### src/rtl/lsu_sequencer.sv
// Load/store sequencer between the memory stage and a single-port data RAM.
// Splits word-crossing accesses in two and returns one response per request.
module lsu_sequencer #(
   parameter int MEM_AWIDTH = 14
) (
   input  logic                  clk,
   input  logic                  rst,
   input  logic                  req_valid,
   output logic                  req_ready,
   input  logic                  req_we,
   input  logic [2:0]            req_func3,
   input  logic [31:0]           req_addr,
   input  logic [31:0]           req_wdata,
   output logic                  resp_valid,
   output logic [31:0]           resp_data,
   output logic                  resp_err,
   output logic                  mem_en,
   output logic [3:0]            mem_we,
   output logic [MEM_AWIDTH-1:0] mem_addr,
   output logic [31:0]           mem_din,
   input  logic [31:0]           mem_dout
);

   typedef enum logic [2:0] {
      IDLE,
      ACC0,
      ACC1,
      CAP,
      RESP
   } state_t;

   state_t                state_q, state_d;
   logic                  we_q, we_d;
   logic [2:0]            func3_q, func3_d;
   logic [1:0]            off_q, off_d;
   logic [MEM_AWIDTH-1:0] word_q, word_d;
   logic [31:0]           wdata_q, wdata_d;
   logic                  split_q, split_d;
   logic [31:0]           lo_q, lo_d;
   logic                  ready_q, ready_d;
   logic                  mem_en_q, mem_en_d;
   logic [3:0]            mem_we_q, mem_we_d;
   logic [MEM_AWIDTH-1:0] mem_addr_q, mem_addr_d;
   logic [31:0]           mem_din_q, mem_din_d;
   logic                  resp_valid_q, resp_valid_d;
   logic [31:0]           resp_data_q, resp_data_d;
   logic                  resp_err_q, resp_err_d;

   logic                  accept;
   logic                  in_idle;
   logic                  cur_we;
   logic [2:0]            cur_f3;
   logic [1:0]            cur_off;
   logic [31:0]           cur_wdata;
   logic [3:0]            size_mask;
   logic [7:0]            lane8;
   logic [63:0]           wsh;
   logic                  cur_split;
   logic                  illegal;
   logic [63:0]           rd64;
   logic [63:0]           rsh;
   logic [31:0]           ext;
   logic                  unused_addr;

   assign unused_addr = ^req_addr[31:MEM_AWIDTH+2];

   assign accept  = req_valid & ready_q;
   assign in_idle = (state_q == IDLE);

   // Lane math is shared: in IDLE it serves ACC0 from the live request,
   // elsewhere it serves ACC1 from the latched copy.
   always_comb begin
      cur_we    = in_idle ? req_we        : we_q;
      cur_f3    = in_idle ? req_func3     : func3_q;
      cur_off   = in_idle ? req_addr[1:0] : off_q;
      cur_wdata = in_idle ? req_wdata     : wdata_q;
   end

   always_comb begin
      case (cur_f3[1:0])
         2'b00:   size_mask = 4'b0001;
         2'b01:   size_mask = 4'b0011;
         default: size_mask = 4'b1111;
      endcase
   end

   assign lane8     = {4'b0000, size_mask} << cur_off;
   assign cur_split = |lane8[7:4];
   assign wsh       = {32'b0, cur_wdata} << {cur_off, 3'b000};

   always_comb begin
      case (req_func3)
         3'b011,
         3'b110,
         3'b111:  illegal = 1'b1;
         3'b100,
         3'b101:  illegal = req_we;
         default: illegal = 1'b0;
      endcase
   end

   assign rd64 = split_q ? {mem_dout, lo_q} : {32'b0, mem_dout};
   assign rsh  = rd64 >> {off_q, 3'b000};

   always_comb begin
      case (func3_q)
         3'b000:  ext = {{24{rsh[7]}}, rsh[7:0]};
         3'b001:  ext = {{16{rsh[15]}}, rsh[15:0]};
         3'b100:  ext = {24'b0, rsh[7:0]};
         3'b101:  ext = {16'b0, rsh[15:0]};
         default: ext = rsh[31:0];
      endcase
   end

   always_comb begin
      state_d      = state_q;
      we_d         = we_q;
      func3_d      = func3_q;
      off_d        = off_q;
      word_d       = word_q;
      wdata_d      = wdata_q;
      split_d      = split_q;
      lo_d         = lo_q;
      ready_d      = 1'b0;
      mem_en_d     = 1'b0;
      mem_we_d     = 4'b0000;
      mem_addr_d   = '0;
      mem_din_d    = 32'b0;
      resp_valid_d = 1'b0;
      resp_data_d  = 32'b0;
      resp_err_d   = 1'b0;
      case (state_q)
         IDLE: begin
            ready_d = ~accept;
            if (accept) begin
               we_d    = req_we;
               func3_d = req_func3;
               off_d   = req_addr[1:0];
               word_d  = req_addr[MEM_AWIDTH+1:2];
               wdata_d = req_wdata;
               split_d = cur_split;
               if (illegal) begin
                  state_d      = RESP;
                  resp_valid_d = 1'b1;
                  resp_err_d   = 1'b1;
               end else begin
                  state_d    = ACC0;
                  mem_en_d   = 1'b1;
                  mem_addr_d = req_addr[MEM_AWIDTH+1:2];
                  mem_we_d   = cur_we ? lane8[3:0] : 4'b0000;
                  mem_din_d  = cur_we ? wsh[31:0] : 32'b0;
               end
            end
         end
         ACC0: begin
            if (split_q) begin
               state_d    = ACC1;
               mem_en_d   = 1'b1;
               mem_addr_d = word_q + MEM_AWIDTH'(1);
               mem_we_d   = we_q ? lane8[7:4] : 4'b0000;
               mem_din_d  = we_q ? wsh[63:32] : 32'b0;
            end else if (we_q) begin
               state_d      = RESP;
               resp_valid_d = 1'b1;
            end else begin
               state_d = CAP;
            end
         end
         ACC1: begin
            lo_d = mem_dout;
            if (we_q) begin
               state_d      = RESP;
               resp_valid_d = 1'b1;
            end else begin
               state_d = CAP;
            end
         end
         CAP: begin
            state_d      = RESP;
            resp_valid_d = 1'b1;
            resp_data_d  = ext;
         end
         RESP: begin
            state_d = IDLE;
            ready_d = 1'b1;
         end
         default: begin
            state_d = IDLE;
            ready_d = 1'b1;
         end
      endcase
   end

   always_ff @(posedge clk) begin
      if (rst) begin
         state_q      <= IDLE;
         we_q         <= 1'b0;
         func3_q      <= 3'b000;
         off_q        <= 2'b00;
         word_q       <= '0;
         wdata_q      <= 32'b0;
         split_q      <= 1'b0;
         lo_q         <= 32'b0;
         ready_q      <= 1'b0;
         mem_en_q     <= 1'b0;
         mem_we_q     <= 4'b0000;
         mem_addr_q   <= '0;
         mem_din_q    <= 32'b0;
         resp_valid_q <= 1'b0;
         resp_data_q  <= 32'b0;
         resp_err_q   <= 1'b0;
      end else begin
         state_q      <= state_d;
         we_q         <= we_d;
         func3_q      <= func3_d;
         off_q        <= off_d;
         word_q       <= word_d;
         wdata_q      <= wdata_d;
         split_q      <= split_d;
         lo_q         <= lo_d;
         ready_q      <= ready_d;
         mem_en_q     <= mem_en_d;
         mem_we_q     <= mem_we_d;
         mem_addr_q   <= mem_addr_d;
         mem_din_q    <= mem_din_d;
         resp_valid_q <= resp_valid_d;
         resp_data_q  <= resp_data_d;
         resp_err_q   <= resp_err_d;
      end
   end

   assign req_ready  = ready_q;
   assign mem_en     = mem_en_q;
   assign mem_we     = mem_we_q;
   assign mem_addr   = mem_addr_q;
   assign mem_din    = mem_din_q;
   assign resp_valid = resp_valid_q;
   assign resp_data  = resp_data_q;
   assign resp_err   = resp_err_q;

endmodule

### config.mk
export PLATFORM = asap7
export DESIGN_NAME = lsu_sequencer
export DESIGN_NICKNAME = d
export VERILOG_FILES = /design/src/rtl/lsu_sequencer.sv
export SDC_FILE = /design/constraint.sdc
export NUM_CORES = 1
export LEC_CHECK = 0
export ABC_AREA = 1
export BUFFER_PORTS_ARGS = -buffer_cell BUFx2_ASAP7_75t_R
export CAP_MARGIN = 20
export CELL_PAD_IN_SITES_DETAIL_PLACEMENT = 1
export CELL_PAD_IN_SITES_GLOBAL_PLACEMENT = 1
export CORE_UTILIZATION = 30
export CORNER = BC
export DETAILED_ROUTE_END_ITERATION = 12
export GPL_TIMING_DRIVEN = 0
export HOLD_SLACK_MARGIN = 8.0
export PLACE_DENSITY_LB_ADDON = 0.1
export SYNTH_ARGS = -nofsm -noshare
export SYNTH_HDL_FRONTEND = slang
export SYNTH_SLANG_ARGS = --single-unit
### constraint.sdc
# times in ps, capacitances in fF
create_clock -name clk -period 520 [get_ports clk]
set_clock_uncertainty 20 [all_clocks]
set_input_delay 104 -clock clk [delete_from_list [all_inputs] [get_ports clk]]
set_output_delay 104 -clock clk [all_outputs]
set_load 3 [all_outputs]
==> results of run 1 <==
## worst min-delay path by stage
stage,from,endpoint,depth (start not counted)
after floorplan,lo_q[1],lo_q[1],1
after global placement,lo_q[1],lo_q[1],1
after detailed placement,lo_q[1],lo_q[1],1
after CTS,lo_q[1],lo_q[1],1
after global routing,lo_q[1],lo_q[1],1
final,lo_q[1],lo_q[1],1
## Yosys cell counts (all sizes together)
cell type,number
OAI21,98
OR2,1
AO32,1
AND2,24
AO221,2
OA211,45
NOR2,90
NAND3,21
OA21,92
AND3,17
OR4,2
AND4,1
AOI21,126
BUF,84
NAND2,201
OAI22,2
AOI22,7
XNOR2,1
INV,164
AO21,72
DFFHQN,174
AOI211,2
OR3,2
NOR3,5
## cell type report
class / instances / area, um2
inverters: 164 / 7.26
plain buffers: 84 / 6.85
fillers: 2948 / 317
clock buffers: 21 / 6.42
clock inverters: 11 / 1.53
flip-flops and latches: 174 / 50.7
multi-input cells: 812 / 83.9
well taps: 164 / 4.78
repair buffers: 172 / 12.5
## worst reg2reg max path, stage delays in order, from the launching register on
cell      delay [ps]
DFFHQNx1          52
INVx2             31
NOR2x2            21
BUFx6f            22
NOR2x1            13
NOR2x2            17
NOR3x2            25
BUFx3             33
AOI21x1           15
AOI21x1           12
## per-layer routing
| metal | track usage | vias to the layer above | routed length [um] |
|---|---|---|---|
| M1 | - | 4405 | - |
| M2 | 0.238 | 6329 | 2130 |
| M3 | 0.169 | 446 | 1960 |
| M4 | 0.0300 | 115 | 267 |
| M5 | 0.0227 | 0 | 121 |
| M6 | 0 | 0 | 0 |
| M7 | 0 | - | 0 |
## power by group through the flow
stage               Clock (mW)  Sequential, mW  Combinational (mW)
floorplan                    0           0.563               0.288
global placement             0           0.564               0.360
detailed placement           0           0.564               0.360
CTS                      0.627           0.549               0.361
global route             0.644           0.549               0.376
finish                   0.615           0.549               0.358
## sequential cells by signal (all words and copies together), names as in the netlist, 2 cells and up
signal,cells
mem_addr,14
state_q,3
word_q,14
mem_we,4
wdata_q,32
resp_data,32
off_q,2
lo_q,32
mem_din,32
func3_q,3
## placed cells by master (no fill, tap or decap), types with 2 or more instances in the layout
cell type     count
BUFx2           234
NAND2x1         194
DFFHQNx1        174
INVx1           159
AOI21x1         126
OAI21x1          98
OA21x2           92
NOR2x1           88
AO21x1           72
OA211x2          45
AND2x2           24
NAND3x1          21
AND3x1           17
BUFx16f          16
BUFx3            13
NAND2x2           7
AOI22x1           7
BUFx6f            5
BUFx4f            5
INVx5             5
INVx2             4
INVx3             3
NOR3x1            3
NOR2x2            2
OAI22x1           2
NOR3x2            2
OR4x1             2
OR3x1             2
AOI211x1          2
AO221x1           2
INVx6             2
CKINVDCx5p33      2
BUFx24            2
## stage by stage
| step | cell area [um2] | hold WS [ps] | util | std cells | worst slack (ps) |
|---|---|---|---|---|---|
| floorplan | 149 | 14.0 | - | 1234 | 247 |
| global placement | 166 | 14.8 | 0.338 | 1570 | 188 |
| detailed placement | 166 | 15.3 | 0.338 | 1570 | 188 |
| global route | 174 | 16.3 | 0.354 | 1602 | 234 |
| finish | 174 | 15.6 | 0.354 | 1602 | 244 |
| CTS | 174 | 15.5 | 0.354 | 1602 | 247 |
## kinds of logic after synthesis
| group | share of synthesized area |
|---|---|
| xor+xnor | 0.00108 |
| buf+inv | 0.0949 |
| flops | 0.341 |
| simple gates | 0.232 |
| compound gates | 0.330 |
==> flow_summary.yaml, run 1 <==
layout:
  finalNetCount: 1528
  drive_gt1_frac: 0.325
  area_growth_pct: 17.0
  num_antenna_cells: 0
sta:
  rsz0062_at_grt: "false"
  setup_viol: 0
  hold_viol: 0
  maxSlewViolCount: 0
  period_share: 0.531
  worst_pin_slew_ps: 96.4
  maxSlewHeadroom: 0.699
  finalCriticalPeriod_ps: 276
  max_freq_ghz: 3.62
  fin_tns_setup_ps: 0
power:
  p_total_mw: 1.52
  p_per_area_mw_per_mm2: 8750
  ir_drop_uv: 3070
  p_switching_uw: 490
  p_int_mw: 1.03
  p_clk_frac: 0.404
  seqPwrFrac: 0.361
  swShare: 0.322
  combinationalPowerShare: 0.235
  p_leak_nw: 109
floorplan:
  dieWidth_um: 24.3
  dieArea_um2: 589
  die_h_um: 24.3
  initial_core_util: 0.303
  core_um2: 491
  rows: 82
  io_pins: 189
global_route:
  overflow: 0
  grt_pass1_vias: 10500
  grt_max_degree: 17
  grt_use_total: 0.0937
  grt_pass1_wl_um: 6520
status:
  status: "complete, no violations"
setup_path:
  cpMaxStageDelayCell: "BUFx2"
  r2r-end: "mem_din[23]"
  crit_path_start: "rst"
  path_depth: 7
  critPathRequiredTime_ps: 544
  reg2reg_depth: 9
  worst_setup_path_end_kind: "flop"
  r2r_start: "state_q[1]"
  critPathMaxStageDelay_ps: 46
  path_cells: "BUFx2, INVx1, AND3x1, BUFx2, INVx1, BUFx2, AOI21x1"
  crit_path_end: "mem_din[17]"
  cp_top_family: "buffers and inverters"
  cp_num_buf_inv: 5
  cp.arrival_ps: 301
  crit_fanout: 10
  crit_type: "in -> reg"
  r2r_slack_ps: 245
  crit_top_cell: "BUFx2"
  startpoint_type: "primary input"
cts:
  cts_buffers: 17
  cts.sinks: 174
  cts_tree: "done"
  insertion_delay_ps: 63
  htree_num_levels: 4
  path_clk_slew_ps: 12
  cts-root-buf: "BUFx8"
  postCtsSetupRepairBufs: 0
  ctsHoldBuffers: 0
  cts_resized: 0
  clk_path_buf_depth: 2
logic_synthesis:
  syn_area_um2: 149
  yosysSeqAreaShare: 0.341
  syn_inst: 1234
  ys_types: 33
  ys_warn_count: 1
  synth-seq-cells: 174
  ys_top_cells_by_area: "DFFHQNx1 34%, NAND2x1 11%, AOI21x1 9.9%"
  yosysTopAreaCellShare: 0.341
  syn_area_per_cell_um2: 0.121
  synth_top_cell_by_area: "DFFHQNx1"
  synth_nets: 1337
drt:
  routed_wl_um: 4480
  drt_iter0_drc: 117
  first_pass_iters: 3
  drcViolationCount: 0
  via_per_inst: 7.05
  ant_nets: 0
  wl_per_cell_um: 2.80
  vias: 11300
flow_run:
  drv_cap: 0
placed_design:
  place_hpwl_um: 3570
  gp_congestion: 0.577
  port_buffers: 172
worst_hold_path:
  hold_path.class: "reg -> reg"
Power figures use the tool's default switching activity.
==> run 2, diff against run 1 <==
clock period = 270 ps   (was 520 ps; I/O delays follow)
==> run 2 against run 1 <==
Effect of this change:
- final cell count grew 11%
- utilization grew 2.6 points
- flip-flop and latch count is the same
- setup slack lost 230 ps
- wire length grew 3.7%
- largest cell class unchanged
- sequential power grew 93%
- global-route usage grew 0.36 points
- final area grew 7.5%
- highest routed layer unchanged
- combinational power grew 110%
- clock power grew 93%
- non-clock buffer count grew 174
- via count grew 5.6%
==> flow_summary.yaml, run 2 (synthesis results as in run 1) <==
sta:
  worst_pin_slew_ps: 96.4
  maxSlewHeadroom: 0.699
  period_share: 0.949
  max_freq_ghz: 3.90
  holdWs_ps: 11.4
  fin_tns_setup_ps: 0
  rsz0062_at_grt: "false"
  hold_viol: 0
  setup_viol: 0
  finalCriticalPeriod_ps: 256
  setup_slack_ps: 13.8
  maxSlewViolCount: 0
setup_path:
  path_cells: "BUFx3, NAND2x2, BUFx6f, OAI21x1, NAND2x2, INVx3, NOR3x2, BUFx6f, NAND3x1, AOI21x1"
  worst_setup_path_end_kind: "flop"
  cp_top_family: "buffers and inverters"
  crit_path_start: "state_q[2]"
  crit_type: "reg -> reg"
  r2r_start: "state_q[2]"
  r2r_slack_ps: 14
  cp_num_buf_inv: 4
  crit_fanout: 10
  critPathRequiredTime_ps: 298
  startpoint_type: "flop"
  r2r-end: "mem_din[23]"
  cpMaxStageDelayCell: "DFFHQNx1"
  path_depth: 10
  critPathMaxStageDelay_ps: 35
  reg2reg_depth: 10
  cp.arrival_ps: 284
  crit_path_end: "mem_din[23]"
global_route:
  grt_pass1_wl_um: 6820
  overflow: 0
  grt_max_degree: 17
  grt_use_total: 0.0973
  grt_pass1_vias: 11300
layout:
  seqCellArea_um2: 50.8
  area_growth_pct: 25.7
  layout_common_cells: "400 x BUFx2, 194 x NAND2x1, 173 x DFFHQNx1"
  finalNetCount: 1702
  fillerInstances: 3131
  multi_input_area_um2: 83.9
  num_antenna_cells: 0
  drive_gt1_frac: 0.400
  layout.cells.most_common: "BUFx2"
power:
  p_leak_nw: 117
  p_per_area_mw_per_mm2: 16000
  ir_drop_uv: 5780
drt:
  first_pass_iters: 4
  drt_iter0_drc: 150
  drcViolationCount: 0
  route.m3.wl_um: 2100
  vias: 11900
  wl_per_cell_um: 2.62
  ant_nets: 0
  wl_m2_um: 2170
  via_per_inst: 6.72
  wl_m4_um: 262
  routed_wl_um: 4650
cts:
  insertion_delay_ps: 64
  cts_buffers: 17
  cts.sinks: 174
  path_clk_slew_ps: 15
  cts-root-buf: "BUFx8"
  htree_num_levels: 4
  clk_path_buf_depth: 2
  cts_tree: "done"
status:
  status: "complete, no violations"
worst_hold_path:
  hold_path.class: "in -> reg"
flow_run:
  drv_cap: 0
floorplan:
  die_h_um: 24.3
  io_pins: 189
  rows: 82
  dieArea_um2: 589
  dieWidth_um: 24.3
  initial_core_util: 0.303
  core_um2: 491
placed_design:
  place_ws_ps: -12.3
  place_hpwl_um: 3570
  port_buffers: 172
  gp_congestion: 0.577
run 2: cell types whose count changed in the layout (fill, tap and decap cells not counted), sizes merged:
cell  delta
BUF    +174
run 2: worst min path at each step:
stage	start	end	slack [ps]	depth (start not counted)
floorplan	lo_q[1]	lo_q[1]	14	1
finish	req_wdata[26]	wdata_q[26]	11	4
detailed placement	lo_q[1]	lo_q[1]	15	1
global placement	lo_q[1]	lo_q[1]	15	1
CTS	req_wdata[24]	wdata_q[24]	8	4
global route	mem_dout[7]	lo_q[7]	8	3
run 2: per-stage QoR:
| stage | power (mW) | util | area [um2] | instances |
|---|---|---|---|---|
| after floorplan | 1.64 | - | 149 | 1234 |
| after global placement | 1.78 | 0.338 | 166 | 1570 |
| after detailed placement | 1.78 | 0.338 | 166 | 1570 |
| after CTS | 3.02 | 0.378 | 186 | 1765 |
| after global routing | 3.09 | 0.381 | 187 | 1776 |
| final | 2.99 | 0.381 | 187 | 1776 |
run 2: power by group:
part	internal, mW	switching, mW	total [mW]	leakage, nW
Sequential	1.03	0.0238	1.06	28.6
Clock	0.714	0.472	1.19	7.35
Combinational	0.285	0.467	0.752	81.3
run 2: area by class of cell:
cell class	count	share of cell area
plain buffers	84	0.0368
clock buffers	21	0.0343
clock inverters	11	0.00819
inverters	164	0.0391
multi-input cells	812	0.449
flip-flops and latches	174	0.271
well taps	164	0.0256
repair buffers	346	0.136
run 2: metal layers:
| layer | up-vias | part of all wire | GRT usage |
|---|---|---|---|
| M1 | 4753 | - | - |
| M2 | 6605 | 0.47 | 0.245 |
| M3 | 460 | 0.45 | 0.182 |
| M4 | 112 | 0.056 | 0.0268 |
| M5 | 0 | 0.024 | 0.0217 |
| M6 | 0 | 0 | 0 |
| M7 | - | 0 | 0 |
run 2: what timing repair did:
item                                    4_1_cts  5_1_grt
resized for setup                             2        4
hold buffers                                163        3
pin swaps                                     0        2
setup buffers                                 0        8
endpoints found under the setup margin        5       35
hold endpoints to repair                    107        3
run 2: worst reg2reg max path, delay by kind of cell, from the launching register on:
family	cells	stage delay (ps)
AO/OA/AOI/OAI	2	22
buffers and inverters	4	86
flip-flops	1	35
AND/OR/NAND/NOR	4	78
